--- src/rtl/mem_sched_arbiter_pkg.sv ---
// Shared types for the main-memory arbiter: FSM state codes and grant identifiers.
package mem_sched_arbiter_pkg;

   typedef enum logic [1:0] {
      ARB_IDLE  = 2'd0,
      ARB_BUSY  = 2'd1,
      ARB_DRAIN = 2'd2
   } arb_state_e;

   typedef enum logic [1:0] {
      GNT_NONE = 2'b00,
      GNT_IC   = 2'b01,
      GNT_DW   = 2'b10,
      GNT_DR   = 2'b11
   } grant_e;

endpackage

--- src/rtl/mem_sched_arbiter_prio_select.sv ---
// Combinational winner select: fixed priority dc_write > dc_read > ic_read, with an
// I-cache starvation override that still yields to a pending write to the same line.
module mem_sched_arbiter_prio_select
   import mem_sched_arbiter_pkg::*;
#(
   parameter int LINE_W = 28
) (
   input  logic              ic_req_i,
   input  logic              dr_req_i,
   input  logic              dw_req_i,
   input  logic [LINE_W-1:0] ic_line_i,
   input  logic [LINE_W-1:0] dw_line_i,
   input  logic              starved_i,
   output grant_e            grant_o
);

   logic same_line;

   assign same_line = (ic_line_i == dw_line_i);

   always_comb begin
      grant_o = GNT_NONE;
      if (starved_i && ic_req_i) begin
         // a promoted IC read must not overtake a write to its own line
         grant_o = (dw_req_i && same_line) ? GNT_DW : GNT_IC;
      end else if (dw_req_i) begin
         grant_o = GNT_DW;
      end else if (dr_req_i) begin
         grant_o = GNT_DR;
      end else if (ic_req_i) begin
         grant_o = GNT_IC;
      end
   end

endmodule

--- src/rtl/mem_sched_arbiter.sv ---
// Shares the main-memory port between I-cache read, D-cache read and D-cache write.
// state | meaning
// IDLE  | evaluate requests, launch winner next edge
// BUSY  | mem_enable held, waiting for mem_ack or watchdog expiry
// DRAIN | wait for mem_ack low and granted request dropped
module mem_sched_arbiter
   import mem_sched_arbiter_pkg::*;
#(
   parameter int ADDR_W     = 32,
   parameter int DATA_W     = 128,
   parameter int LINE_OFF   = 4,
   parameter int STARVE_MAX = 4,
   parameter int TIMEOUT    = 255
) (
   input  logic              clk_i,
   input  logic              reset_i,
   input  logic              ic_read_req_i,
   input  logic [ADDR_W-1:0] ic_read_addr_i,
   output logic              ic_read_ack_o,
   output logic [DATA_W-1:0] ic_read_data_o,
   input  logic              dc_read_req_i,
   input  logic [ADDR_W-1:0] dc_read_addr_i,
   output logic              dc_read_ack_o,
   output logic [DATA_W-1:0] dc_read_data_o,
   input  logic              dc_write_req_i,
   input  logic [ADDR_W-1:0] dc_write_addr_i,
   input  logic [DATA_W-1:0] dc_write_data_i,
   output logic              dc_write_ack_o,
   output logic              mem_enable_o,
   output logic              mem_rw_o,
   output logic [ADDR_W-1:0] mem_addr_o,
   output logic [DATA_W-1:0] mem_data_in_o,
   input  logic              mem_ack_i,
   input  logic [DATA_W-1:0] mem_data_out_i,
   output logic [1:0]        grant_id_o,
   output logic              timeout_err_o
);

   localparam int SW = $clog2(STARVE_MAX + 1);

   arb_state_e        state_q, state_d;
   grant_e            grant_q, grant_d, win;
   logic              mem_en_q, mem_en_d;
   logic              mem_rw_q, mem_rw_d;
   logic [ADDR_W-1:0] mem_addr_q, mem_addr_d;
   logic [DATA_W-1:0] mem_wdata_q, mem_wdata_d;
   logic [DATA_W-1:0] ic_rdata_q, ic_rdata_d;
   logic [DATA_W-1:0] dc_rdata_q, dc_rdata_d;
   logic              ic_ack_q, ic_ack_d;
   logic              dr_ack_q, dr_ack_d;
   logic              dw_ack_q, dw_ack_d;
   logic [SW-1:0]     starve_q, starve_d;
   logic [7:0]        wd_q, wd_d;
   logic              to_err_q, to_err_d;
   logic              starved;
   logic              granted_req;

   assign starved = (starve_q == SW'(STARVE_MAX));

   mem_sched_arbiter_prio_select #(
      .LINE_W (ADDR_W - LINE_OFF)
   ) u_prio (
      .ic_req_i  (ic_read_req_i),
      .dr_req_i  (dc_read_req_i),
      .dw_req_i  (dc_write_req_i),
      .ic_line_i (ic_read_addr_i[ADDR_W-1:LINE_OFF]),
      .dw_line_i (dc_write_addr_i[ADDR_W-1:LINE_OFF]),
      .starved_i (starved),
      .grant_o   (win)
   );

   always_comb begin
      case (grant_q)
         GNT_IC:  granted_req = ic_read_req_i;
         GNT_DW:  granted_req = dc_write_req_i;
         GNT_DR:  granted_req = dc_read_req_i;
         default: granted_req = 1'b0;
      endcase
   end

   always_comb begin
      state_d     = state_q;
      grant_d     = grant_q;
      mem_en_d    = mem_en_q;
      mem_rw_d    = mem_rw_q;
      mem_addr_d  = mem_addr_q;
      mem_wdata_d = mem_wdata_q;
      ic_rdata_d  = ic_rdata_q;
      dc_rdata_d  = dc_rdata_q;
      ic_ack_d    = 1'b0;
      dr_ack_d    = 1'b0;
      dw_ack_d    = 1'b0;
      starve_d    = starve_q;
      wd_d        = wd_q;
      to_err_d    = to_err_q;
      case (state_q)
         ARB_IDLE: begin
            grant_d = GNT_NONE;
            if (!ic_read_req_i) starve_d = '0;
            if (win != GNT_NONE) begin
               state_d  = ARB_BUSY;
               grant_d  = win;
               mem_en_d = 1'b1;
               wd_d     = '0;
               case (win)
                  GNT_IC: begin
                     mem_rw_d   = 1'b1;
                     mem_addr_d = ic_read_addr_i;
                     starve_d   = '0;
                  end
                  GNT_DR: begin
                     mem_rw_d   = 1'b1;
                     mem_addr_d = dc_read_addr_i;
                  end
                  default: begin
                     mem_rw_d    = 1'b0;
                     mem_addr_d  = dc_write_addr_i;
                     mem_wdata_d = dc_write_data_i;
                  end
               endcase
               // saturating count of D-side wins while the I-cache waits
               if (win != GNT_IC && ic_read_req_i && !starved) starve_d = starve_q + 1'b1;
            end
         end
         ARB_BUSY: begin
            wd_d = wd_q + 8'd1;
            if (mem_ack_i) begin
               mem_en_d = 1'b0;
               state_d  = ARB_DRAIN;
               case (grant_q)
                  GNT_IC: begin
                     ic_rdata_d = mem_data_out_i;
                     ic_ack_d   = 1'b1;
                  end
                  GNT_DR: begin
                     dc_rdata_d = mem_data_out_i;
                     dr_ack_d   = 1'b1;
                  end
                  default: dw_ack_d = 1'b1;
               endcase
            end else if (wd_d == 8'(TIMEOUT)) begin
               to_err_d = 1'b1;
               mem_en_d = 1'b0;
               state_d  = ARB_DRAIN;
            end
         end
         ARB_DRAIN: begin
            if (!mem_ack_i && !granted_req) begin
               state_d = ARB_IDLE;
               grant_d = GNT_NONE;
            end
         end
         default: begin
            state_d = ARB_IDLE;
            grant_d = GNT_NONE;
         end
      endcase
   end

   always_ff @(posedge clk_i or posedge reset_i) begin
      if (reset_i) begin
         state_q     <= ARB_IDLE;
         grant_q     <= GNT_NONE;
         mem_en_q    <= 1'b0;
         mem_rw_q    <= 1'b0;
         mem_addr_q  <= '0;
         mem_wdata_q <= '0;
         ic_rdata_q  <= '0;
         dc_rdata_q  <= '0;
         ic_ack_q    <= 1'b0;
         dr_ack_q    <= 1'b0;
         dw_ack_q    <= 1'b0;
         starve_q    <= '0;
         wd_q        <= '0;
         to_err_q    <= 1'b0;
      end else begin
         state_q     <= state_d;
         grant_q     <= grant_d;
         mem_en_q    <= mem_en_d;
         mem_rw_q    <= mem_rw_d;
         mem_addr_q  <= mem_addr_d;
         mem_wdata_q <= mem_wdata_d;
         ic_rdata_q  <= ic_rdata_d;
         dc_rdata_q  <= dc_rdata_d;
         ic_ack_q    <= ic_ack_d;
         dr_ack_q    <= dr_ack_d;
         dw_ack_q    <= dw_ack_d;
         starve_q    <= starve_d;
         wd_q        <= wd_d;
         to_err_q    <= to_err_d;
      end
   end

   assign ic_read_ack_o  = ic_ack_q;
   assign ic_read_data_o = ic_rdata_q;
   assign dc_read_ack_o  = dr_ack_q;
   assign dc_read_data_o = dc_rdata_q;
   assign dc_write_ack_o = dw_ack_q;
   assign mem_enable_o   = mem_en_q;
   assign mem_rw_o       = mem_rw_q;
   assign mem_addr_o     = mem_addr_q;
   assign mem_data_in_o  = mem_wdata_q;
   assign grant_id_o     = grant_q;
   assign timeout_err_o  = to_err_q;

endmodule

--- config.mk ---
export PLATFORM = ihp-sg13g2
export DESIGN_NAME = mem_sched_arbiter
export DESIGN_NICKNAME = d
export VERILOG_FILES = /design/src/rtl/mem_sched_arbiter_pkg.sv /design/src/rtl/mem_sched_arbiter_prio_select.sv /design/src/rtl/mem_sched_arbiter.sv
export SDC_FILE = /design/constraint.sdc
export NUM_CORES = 1
export LEC_CHECK = 0
export BUFFER_PORTS_ARGS = -buffer_cell sg13g2_buf_4
export CORE_MARGIN = 18
export CORE_UTILIZATION = 55
export CTS_BUF_LIST = sg13g2_buf_8
export DETAILED_ROUTE_END_ITERATION = 7
export PLACE_DENSITY = 0.9
export SYNTH_ARGS = -nofsm -noshare
export SYNTH_HDL_FRONTEND = slang
export SYNTH_HIERARCHICAL = 1
export SYNTH_SLANG_ARGS = --single-unit
--- constraint.sdc ---
create_clock -name clk_i -period 16.34 [get_ports clk_i]
set_clock_uncertainty 0.2 [all_clocks]
set_input_delay 0 -clock clk_i [delete_from_list [all_inputs] [get_ports clk_i]]
set_output_delay 0 -clock clk_i [all_outputs]
set_load 0.01 [all_outputs]
# After elaboration in Yosys (flattened, before gate mapping)
# Cells that the tools add are included.
# Widths: inputs -> output; s select.
# word_totals
word_cells,89
in_bits,358
out_inout_bits,424
reg_bits,437
# op_classes
n_reduce_logical,22
mux,34
add_sub_neg,2
bitwise_logic,3
eq_ne,14
# ops
operator,count
$pmux 32 s2,1
$eq 28x28->1,1
$mux 2,9
$reduce_and 3->1,6
$pmux 8 s2,1
$mux 1,14
$mux 3,4
$pmux 2 s3,2
$add 8x1->8 const B,1
$eq 2x2->1 const B,4
$eq 8x8->1 const B,1
$mux 8,1
$eq 2x1->1 const B,3
$reduce_and 2->1,3
$logic_and 1x1->1,5
$ne 2x2->1 const B,2
$reduce_bool 2->1,2
$reduce_or 2->1,2
$add 3x1->3 const B,1
$eq 3x3->1 const B,1
$logic_not 1->1,3
$ne 3x3->1 const B,1
$not 1->1,3
$pmux 1 s3,1
3 further kinds,3

# Logic depth before layout (Yosys ltp)
# Gate-level depths: netlist (run 1).
# logic_depth
word_depth,9
ltp_mapped,11
depth_no_buf,9

# Modules after synthesis
# The synthesis (run 1) kept the hierarchy.
# by_module_without_submodules
mod,area_per_inst_um2,instances,seq_area_each_um2,cells_per_inst
mem_sched_arbiter,32845.9,1,21408.1,1160
mem_sched_arbiter_prio_select,595.0,1,0.0,45

# Worst setup path after synthesis (run 1)
# Ideal clock, no wire load.
# synth_timing
path_kind,reg-to-reg
start,reg starve_q[1]
end,reg mem_addr_q[10] (netlist: mem_addr_o[10])
t_arrival_ns,1.271
path_buffers,4
setup_time_ns,0.122
path_slack_ns,14.747
required_ns,16.018
stages_incl_launch_ff,12
period_less_slack_ns,1.593
path_cell_list,dfrbpq_1 -> buf_1 -> nor3_1 -> nand2b_1 -> a22oi_1 -> a21oi_1 -> buf_2 -> nor2_1 -> nor2_1 -> buf_2 -> buf_4 -> mux2_1
# synth_between
elab_chain_cells,5
elab_cells_between_ends,8
cone_classes,eq/ne (3); mux (2); reduce/logical (3)
# synth_lines
element,line,rtl
start: declaration,mem_sched_arbiter.sv:52,"logic [SW-1:0] starve_q, starve_d;"
start signal: assignment,mem_sched_arbiter.sv:188,starve_q <= starve_d;
$eq 3x3->1 (*),mem_sched_arbiter.sv:58,assign starved = (starve_q == SW'(STARVE_MAX));
net starved,mem_sched_arbiter.sv:55,logic starved;
$logic_and 1x1->1 (*),mem_sched_arbiter_prio_select.sv:23,if (starved_i && ic_req_i) begin
$mux 2 (*),mem_sched_arbiter_prio_select.sv:23,
net win[0],mem_sched_arbiter.sv:42,"grant_e grant_q, grant_d, win;"
"$eq 2x2->1, or another cell as far along",mem_sched_arbiter.sv:105,case (win)
$pmux 32 s2 or $reduce_and 2->1 (tied branches),-,
end signal: assignment,mem_sched_arbiter.sv:181,mem_addr_q <= mem_addr_d;
end: declaration,mem_sched_arbiter.sv:45,"logic [ADDR_W-1:0] mem_addr_q, mem_addr_d;"
# Mark *: on every way through the listed nets, which the timed path passes. The rest lies on a longest branch.
# A chain may end at the register's enable or synchronous reset.

# Worst setup path in the final report (run 1)
# layout_timing
start,in dc_write_addr_i[22]
end,reg mem_wdata_q[44] (netlist: mem_data_in_o[44])
# layout_between
elab_chain_cells,8
elab_cells_between_ends,10
cone_classes,eq/ne (3); mux (2); bitwise (1); reduce/logical (4)
# layout_lines
element,line,rtl
start: declaration,mem_sched_arbiter.sv:26,"input logic [ADDR_W-1:0] dc_write_addr_i,"
$eq 28x28->1 (*),mem_sched_arbiter_prio_select.sv:19,assign same_line = (ic_line_i == dw_line_i);
$logic_and 1x1->1 (*),mem_sched_arbiter_prio_select.sv:25,grant_o = (dw_req_i && same_line) ? GNT_DW : GNT_IC;
$mux 2 (*),mem_sched_arbiter_prio_select.sv:25,
$mux 2 (*),mem_sched_arbiter_prio_select.sv:23,
net win[0],mem_sched_arbiter.sv:42,
$eq 2x2->1 or $eq 2x1->1 (tied branches),mem_sched_arbiter.sv:105,
$reduce_or 2->1 (no line),-,
$not 1->1 (no line),-,
$reduce_and 3->1 (no line) (*),-,
end signal: assignment,mem_sched_arbiter.sv:182,mem_wdata_q <= mem_wdata_d;
end: declaration,mem_sched_arbiter.sv:46,"logic [DATA_W-1:0] mem_wdata_q, mem_wdata_d;"
# Marked as above.

==> results of run 1 <==
-- final cells by class --
| cell class | count | area share, % |
|---|---|---|
| repair buffers | 1266 | 35.0 |
| flip-flops and latches | 437 | 42.0 |
| clock buffers | 66 | 3.05 |
| inverters | 15 | 0.160 |
| multi-input cells | 677 | 19.8 |
-- flip-flops by register name, indices dropped and copies added (netlist names), 2 cells and up --
signal and count:
state_q 2, grant_id_o 2, dc_read_data_o 128, mem_data_in_o 128, starve_q 3, ic_read_data_o 128, mem_addr_o 32, wd_q 8
-- power breakdown --
part	internal, W	total [W]	switching [W]
combinational	0.000917	0.00158	0.000659
clock	0.000298	0.000593	0.000295
sequential	0.00216	0.00245	0.000283
total	0.00338	0.00462	0.00124
-- per-layer routing --
| layer | vias up | GRT usage [%] |
|---|---|---|
| Metal4 | 35 | 1.30 |
| Metal2 | 8722 | 50.2 |
| Metal3 | 995 | 27.1 |
| Metal1 | 7105 | - |
| Metal5 | - | 0 |
-- placed cells by master, fill, tap and decap left out, types with 7 or more instances in the layout --
master / instances
nand4_1: 9
nor2_1: 40
nand2_1: 11
nor2b_1: 34
o21ai_1: 11
inv_1: 15
mux2_1: 419
xnor2_1: 28
a21oi_1: 73
a22oi_1: 7
dlygate4sd3_1: 326
dfrbpq_1: 437
buf_8: 66
buf_1: 159
buf_4: 781
-- final timing paths --
path	endpoint	slack, ps
min reg2reg	timeout_err_o	110
max	mem_data_in_o[44]	13150
min in group asynchronous	ic_read_data_o[26]	280
min	mem_data_in_o[102]	60
max reg2reg	mem_addr_o[22]	13190
max in group asynchronous	mem_data_in_o[89]	13920
-- stage by stage --
stage	cells	instance area [sq um]
floorplan	1205	33400
global placement	2069	44100
detailed placement	2069	44100
CTS	2461	51000
global route	2461	51000
finish	2461	51000
-- cell families after synthesis --
family                    Yosys count
DFF                               437
muxes                             419
and+or+nand+nor                   135
AOI/OAI and AO/OA                  95
buffers and inverters              91
xor gates and xnor gates           28
-- worst max-delay path: cells and delay by family --
family | cells | cell delay (ps)
AO/OA/AOI/OAI | 1 | 260
XOR/XNOR | 1 | 110
buffers and inverters | 7 | 1650
multiplexers | 1 | 200
AND/OR/NAND/NOR | 3 | 930
==> results_dict.tcl, run 1 <==
set metrics [dict create \
    synth_top_area_share_pct 64.0 \
    synth_most_common_cell "dfrbpq_1" \
    hp-class "input port to register" \
    yosys.area_share.simple_pct 3.61 \
    syn-cell-area_sq_um 33400 \
    synthTopCellsByCount "dfrbpq_1 (437), mux2_1 (419), a21oi_1 (73)" \
    cp-startpoint "dc_write_addr_i[22]" \
    worstPathRequired_ps 16330 \
    postSynthAreaPerCell_sq_um 27.8 \
    min-delay-start "dc_write_data_i[102]" \
    grt_pass1_vias 17100 \
    yosys_warnings 4 \
    clkSinkCount 437 \
    regToRegStartpoint "starve_q[2]" \
    multiInputGateArea_sq_um 10100 \
    synthFlopType "dfrbpq_1" \
    cts_resized 0 \
    finalSetupViolations 0 \
    pre_cts_ws_ps 13390 \
    synth_top_area_cell "dfrbpq_1" \
    start_kind "input port" \
    yosysSeqAreaShare_pct 64.0 \
    r2r_cells 15 \
    whs_path_depth 3 \
    fp.dieH_um 283 \
    io_buffers 781 \
    die-area_sq_um 79900 \
    grt_pass1_wl_um 167000 \
    syn_inst 1205 \
    layout.nets 2819 \
    drt_iter0_drc 1699 \
    fin_crit_sh_pct 19.5 \
    synth_xor_area_share_pct 1.22 \
    drv_fanout 0 \
    critPathSlowestCell "nand3b_1" \
    slowest_delay_ps 470 \
    overflow 0 \
    criticalPathCategory "input port to register" \
    fin_ws_ps 13150 \
    die_x_um 283 \
    dp_hpwl_um 73900 \
    leakage_nw 1220 \
    maxCapViolCount 0 \
    min_period_ps 3190 \
    fin_hold_ws_ps 63.0 \
    drive_above_1_share_pct 34.6 \
    max_freq_mhz 314 \
    n_antenna_cell 0 \
    wl_metal3_um 48900 \
    synth_comb_area_leader "multiplexers" \
    core_area_sq_um 59600 \
    cp_data_arrival_time_ps 3180 \
    syn_nets 1563 \
    area.sequential_sq_um 21400 \
    highest_layer "Metal5" \
    cpMostUsedCell "buf_1" \
    worstMarginPinSlew_ps 487 \
    synth_cell_types 29 \
    htreeDepth 3 \
    drv_slew 0 \
    cts_buffers 64 \
    dr.pass1.iters 5 \
    io_pins 782 \
    clockBufferDepth 3 \
    clk_pin_slew_ps 40 \
    dr_wl_metal4_um 7560 \
    num_vias 16900 \
    row_count 64 \
    start_util_pct 56.1 \
    area_growth_pct 52.4 \
    grt_max_degree 9 \
    worstPathCellList "dlygate4sd3_1 > buf_4 > xnor2_1 > nand4_1 > nor4_2 > a21oi_1 > nand3b_1 > buf_1 > buf_1 > buf_1 > buf_1 > buf_1 > mux2_1" \
    finalSetupTns_ps 0 \
    wl_metal2_um 63100 \
    totalWireLength_um 120000 \
    via_per_inst 6.85 \
    ys_ff_latch 437 \
    status "finished, final reports clean" \
    fin_util_pct 85.6 \
    clock_latency_ps 300 \
    hold_viol_final 0 \
    gr-usage-all-layers_pct 19.0 \
    synth_compound_area_share_pct 2.66 \
    finalWeightedCongestion 0.650 \
    endpoint_kind "register" \
    synth.area.top_cells "dfrbpq_1 (64%), mux2_1 (23%), buf_16 (3.4%), a21oi_1 (2.0%), xnor2_1 (1.2%)" \
    rsz0062_at_grt "false" \
    power_w 0.00462 \
    drc 0 \
    root_buffer "buf_8" \
    wl_per_cell_um 48.7 \
    cts_tree "done" \
    powerDensity_nw_per_um2 90.6 \
    grt_antenna_before_repair 0 \
    nWellTaps 0 \
    hold_buffers 326 \
    peakVddDrop_uv 3250 \
    ant_nets 0 \
    max-slew-margin-rel_pct 80.6 \
    cp_max_fo 8 \
    muxShareOfSynthArea_pct 22.7 \
    n_fill_cell 1348 \
    cts_setup_buffers 0 \
]
Note: power is estimated with default switching activity, not from simulation.
==> inputs of run 2 (changes only) <==
--- a/config.mk
+++ b/config.mk
@@ -5,12 +5,13 @@
 export SDC_FILE = /design/constraint.sdc
 export NUM_CORES = 1
 export LEC_CHECK = 0
+export ABC_AREA = 1
 export BUFFER_PORTS_ARGS = -buffer_cell sg13g2_buf_4
 export CORE_MARGIN = 18
-export CORE_UTILIZATION = 55
+export CORE_UTILIZATION = 51
 export CTS_BUF_LIST = sg13g2_buf_8
 export DETAILED_ROUTE_END_ITERATION = 7
-export PLACE_DENSITY = 0.9
+export PLACE_DENSITY = 0.83
 export SYNTH_ARGS = -nofsm -noshare
 export SYNTH_HDL_FRONTEND = slang
 export SYNTH_HIERARCHICAL = 1
==> constraint.sdc (replaced) <==
create_clock -name clk_i -period 3.3 [get_ports clk_i]
set_clock_uncertainty 0.2 [all_clocks]
set_input_delay 0 -clock clk_i [delete_from_list [all_inputs] [get_ports clk_i]]
set_output_delay 0 -clock clk_i [all_outputs]
set_load 0.01 [all_outputs]
==> run 2 against run 1 <==
Combinational power rose to 4.8 times the previous value. Sequential share of layout area down 1.1 points. Cell count up 21%. Critical path depth up 6. Synthesized cell count up 39%. Design area up 2.7%. Sequential power rose to 4.9 times the previous value. Via count up 14%. Flip-flop and latch count unchanged. Routed wire length up 2.0%. Critical endpoint is now mem_addr_o[14]. Largest power group unchanged.
==> results_dict.tcl, run 2 <==
set metrics [dict create \
    synthFlopType "dfrbpq_1" \
    max_freq_mhz 377 \
    postSynthAreaPerCell_sq_um 20.4 \
    synth.area.top_cells "dfrbpq_1 (63%), nor2_1 (6.9%), mux2_1 (6.8%), a21oi_1 (5.0%), a21oi_2 (4.7%)" \
    grt_max_degree 9 \
    rsz0062_at_grt "false" \
    synthTopCellsByCount "dfrbpq_1 (437), nor2_1 (323), a21oi_1 (187)" \
    drv_slew 0 \
    place_area_sq_um 45500 \
    yosysSeqAreaShare_pct 62.6 \
    dp_hpwl_um 78300 \
    synth_top_area_share_pct 62.6 \
    peakVddDrop_uv 6320 \
    finalSetupTns_ps 0 \
    highest_layer "Metal5" \
    synth_cell_types 29 \
    synth_most_common_cell "dfrbpq_1" \
    n_antenna_cell 0 \
    syn_nets 2037 \
    start_util_pct 51.5 \
    start_kind "input port" \
    drt_iter0_drc 1902 \
    drc 0 \
    clkSinkCount 437 \
    overflow 0 \
    synth_top_area_cell "dfrbpq_1" \
    gr-usage-all-layers_pct 17.8 \
    worstMarginPinSlew_ps 425 \
    area_growth_pct 52.9 \
    fp.dieH_um 295 \
    core_area_sq_um 66500 \
    wl_metal3_um 53500 \
    cp_data_arrival_time_ps 2620 \
    status "finished, final reports clean" \
    io_buffers 781 \
    row_count 68 \
    clockBufferDepth 3 \
    die-area_sq_um 87000 \
    root_buffer "buf_8" \
    final_area_sq_um 52300 \
    criticalPathCategory "input port to register" \
    worst-path-buf-inv 7 \
    hp-class "input port to register" \
    final_common_cell "buf_4" \
    finalSetupViolations 0 \
    ys_ff_latch 437 \
    nWellTaps 0 \
    htreeDepth 3 \
    dr.pass1.iters 5 \
    die_x_um 295 \
    io_pins 782 \
    min_period_ps 2650 \
    drv_fanout 0 \
    ant_nets 0 \
    dr_wl_metal4_um 10400 \
    cts_resized 0 \
    worstPathRequired_ps 3270 \
    yosys_warnings 4 \
    syn_inst 1679 \
    fin_crit_sh_pct 80.3 \
    syn-cell-area_sq_um 34200 \
    wl_per_cell_um 41.1 \
    worstPathCellList "dlygate4sd3_1 > buf_4 > inv_1 > nand2_1 > nand2_2 > inv_1 > nand2_1 > nor2_1 > nand2_1 > nor2_1 > nand2_1 > nand3_1 > nand2_1 > buf_1 > buf_1 > nor2b_1 > a221oi_1 > dlygate4sd3_1 > a21oi_1" \
    layout_common_cells "buf_4 (782), dfrbpq_1 (437), dlygate4sd3_1 (325)" \
    powerDensity_nw_per_um2 427 \
    maxCapViolCount 0 \
    fin_hold_ws_ps 59.1 \
    max-slew-margin-rel_pct 83.0 \
    cts_buffers 64 \
    slowest_delay_ps 440 \
    hold_viol_final 0 \
    grt_pass1_wl_um 172000 \
    layout.nets 3325 \
    wl_metal2_um 57900 \
    num_vias 19200 \
    power_w 0.0223 \
    grt_pass1_vias 19400 \
    cpMostUsedCell "nand2_1" \
    drive_above_1_share_pct 33.6 \
    leakage_nw 1530 \
    totalWireLength_um 122000 \
    n_fill_cell 2043 \
    clock_latency_ps 310 \
    clk_pin_slew_ps 40 \
    finalWeightedCongestion 0.707 \
    critPathSlowestCell "dlygate4sd3_1" \
    grt_antenna_before_repair 0 \
    endpoint_kind "register" \
    critical_path.top_delay_family "buffers and inverters" \
    cts_tree "done" \
    cp_max_fo 8 \
    via_per_inst 6.45 \
]
==> run 2: worst paths after layout <==
| check | start | endpoint | slack [ps] | depth (start not counted) |
|---|---|---|---|---|
| max in group asynchronous | reset_i | mem_data_in_o[9] | 1590 | 7 |
| setup reg to reg | starve_q[0] | mem_addr_o[14] | 780 | 12 |
| hold reg to reg | timeout_err_o | timeout_err_o | 90 | 1 |
| min in group asynchronous | reset_i | dc_read_data_o[30] | 300 | 4 |
| hold / removal | dc_write_data_i[85] | mem_data_in_o[85] | 60 | 3 |
| setup / recovery | ic_read_addr_i[18] | mem_addr_o[14] | 650 | 19 |
==> run 2: tightest hold or removal path: stages <==
cell	delay, ps
dlygate4sd3_1	360
buf_4	80
mux2_1	100
==> run 2: final cells by class <==
class | count | area (sq um) | share of cell area (%)
inverters | 189 | 1050 | 2.01
flip-flops and latches | 437 | 21400 | 40.9
multi-input cells | 962 | 10100 | 19.4
clock buffers | 65 | 1530 | 2.93
repair buffers | 1313 | 18200 | 34.8
clock inverters | 3 | 16.3 | 0.0312
==> run 2: timing repair <==
action	4_1_cts	5_1_grt
hold endpoints to repair	457	0
hold buffers	325	0
setup buffers	0	0
==> run 2: metrics by stage <==
stage	std cells	util, %	setup WS (ps)
final	2969	78.7	649
after global routing	2969	78.7	596
after global placement	2576	68.4	1180
after floorplan	1679	-	1010
after detailed placement	2576	68.4	1090
after CTS	2969	78.7	886
==> run 2: cells by family after synthesis <==
group	after synthesis	synth area share, %
AOI/OAI and AO/OA	346	11.5
xor gates and xnor gates	18	0.764
buffers and inverters	280	7.83
DFF	437	62.6
muxes	128	6.79
and+or+nand+nor	470	10.5
==> run 2: routing by layer <==
layer	track usage, %	vias up
Metal1	-	8406
Metal2	43.1	9520
Metal3	27.2	1203
Metal4	2.56	35
Metal5	0.0994	-
==> run 2: where the power goes <==
part	switching [W]	internal, W	total, W
Clock	0.00138	0.00146	0.00284
Sequential	0.00125	0.0107	0.0119
Combinational	0.00355	0.00400	0.00755
==> inputs of run 3 (changes only) <==
==> constraint.sdc (replaced) <==
create_clock -name clk_i -period 2.5 [get_ports clk_i]
set_clock_uncertainty 0.2 [all_clocks]
set_input_delay 0 -clock clk_i [delete_from_list [all_inputs] [get_ports clk_i]]
set_output_delay 0 -clock clk_i [all_outputs]
set_load 0.01 [all_outputs]
==> run 3 against run 2 <==
The flow now finishes with violations (negative setup slack). Clock power up 33%. Setup slack worse by 760 ps. Clock-buffer cell count unchanged. Critical path type unchanged. Critical endpoint is now mem_addr_o[12].
==> results_dict.tcl, run 3 (synthesized netlist as in run 2, its figures left out) <==
set metrics [dict create \
    criticalPathCategory "input port to register" \
    die_x_um 295 \
    violations "negative setup slack" \
    clkSinkCount 437 \
    die-area_sq_um 87000 \
    fin_crit_sh_pct 104 \
    rsz0062_at_grt "true" \
    area_growth_pct 54.0 \
    layout.nets 3343 \
    wl_per_cell_um 42.7 \
    leakage_nw 1520 \
    powerDensity_nw_per_um2 565 \
    grt_pass1_wl_um 174000 \
    drt_iter0_drc 2052 \
    clk_pin_slew_ps 40 \
    grt_max_degree 9 \
    critPathSlowestCell "dlygate4sd3_1" \
    layout_common_cells "buf_4 (784), dfrbpq_1 (437), dlygate4sd3_1 (328)" \
    overflow 0 \
    wl_metal2_um 60900 \
    finalWeightedCongestion 0.685 \
    io_buffers 781 \
    n_fill_cell 2004 \
    max-slew-margin-rel_pct 87.0 \
    dr_wl_metal4_um 12000 \
    totalWireLength_um 127000 \
    clockBufferDepth 3 \
    dp_hpwl_um 79100 \
    fp.dieH_um 295 \
    start_kind "input port" \
    gr-usage-all-layers_pct 18.1 \
    nWellTaps 0 \
    num_vias 19500 \
    cts_tree "done" \
    min_period_ps 2610 \
    hold_viol_final 0 \
    fin_ws_ps -110 \
    grt_pass1_vias 19400 \
    via_per_inst 6.52 \
    worstPathRequired_ps 2490 \
    critical_path.top_delay_family "buffers and inverters" \
    dpl.cell_count 2584 \
    cts_buffers 64 \
    drv_fanout 0 \
    worstPathCellList "dlygate4sd3_1 > buf_4 > xnor2_1 > nand2_1 > nor2_1 > nand2_1 > nor2_1 > nand2_1 > nand3_1 > buf_2 > nor2_2 > buf_2 > buf_2 > a221oi_1 > dlygate4sd3_1 > a21oi_1" \
    root_buffer "buf_8" \
    drv_slew 0 \
    n_antenna_cell 0 \
    finalSetupTns_ps -866 \
    fin_hold_ws_ps 57.8 \
    status "finished with violations" \
    finalSetupViolations 21 \
    drc 0 \
    io_pins 782 \
    row_count 68 \
    worst-path-buf-inv 6 \
    clock_latency_ps 310 \
    max_freq_mhz 383 \
    dr.pass1.iters 5 \
    worstMarginPinSlew_ps 327 \
    instances_no_fill 2987 \
    slowest_delay_ps 440 \
    wl_metal3_um 54200 \
    cp_data_arrival_time_ps 2600 \
    peakVddDrop_uv 8400 \
    final_common_cell "buf_4" \
    htreeDepth 3 \
    endpoint_kind "register" \
    grt_antenna_before_repair 0 \
    maxCapViolCount 0 \
    core_area_sq_um 66500 \
    start_util_pct 51.5 \
    cp_max_fo 8 \
    ant_nets 0 \
    hp-class "input port to register" \
    drive_above_1_share_pct 34.8 \
]
run 3: worst paths after layout:
| check | startpoint | endpoint | slack [ps] | cells past startpoint |
|---|---|---|---|---|
| worst min register to register | timeout_err_o | timeout_err_o | 80 | 1 |
| worst max register to register | starve_q[0] | mem_addr_o[6] | 50 | 12 |
| max in group asynchronous | reset_i | mem_data_in_o[114] | 980 | 7 |
| worst min-delay path | mem_data_out_i[58] | dc_read_data_o[58] | 60 | 4 |
| min in group asynchronous | reset_i | mem_addr_o[7] | 270 | 4 |
| worst max-delay path | ic_read_addr_i[21] | mem_addr_o[12] | -110 | 16 |
run 3: tightest hold or removal path, stage by stage:
cell,delay [ps]
dlygate4sd3_1,360
buf_4,80
inv_1,50
a21oi_2,50
run 3: report_power, final:
group	total, W	internal (W)	switching, W
Clock	0.00378	0.00192	0.00186
Sequential	0.0158	0.0141	0.00168
Combinational	0.0102	0.00538	0.00482
run 3: repair_timing:
| item | in CTS | in global routing |
|---|---|---|
| gates resized for setup | 0 | 8 |
| hold buffers | 326 | 4 |
| setup buffers | 0 | 7 |
| setup endpoints to repair | 0 | 46 |
| hold endpoints to repair | 452 | 2 |
run 3: stage by stage:
stage                     total power, W  util, %  worst slack (ps)  cell area, sq um
after CTS                         0.0286     79.1              43.9             52600
after global placement            0.0243     68.7               410             45700
after global routing              0.0307     79.2             -83.1             52700
after floorplan                   0.0187        -               210             34200
final                             0.0298     79.2              -110             52700
after detailed placement          0.0246     68.7               354             45700
run 3: final cells by class:
type | count | area, sq um | area share (%)
Clock inverter | 3 | 16.3 | 0.0310
Inverter | 189 | 1050 | 1.99
Sequential cell | 437 | 21400 | 40.6
Multi-Input combinational cell | 962 | 10100 | 19.2
Clock buffer | 65 | 1530 | 2.91
Timing Repair Buffer | 1331 | 18600 | 35.2
run 3: layer usage:
metal | share of wire (%) | vias up | global-route usage [%]
Metal5 | 0.30 | - | 0.127
Metal4 | 9.4 | 54 | 2.90
Metal3 | 43 | 1324 | 27.0
Metal2 | 48 | 9636 | 44.5
Metal1 | - | 8456 | -
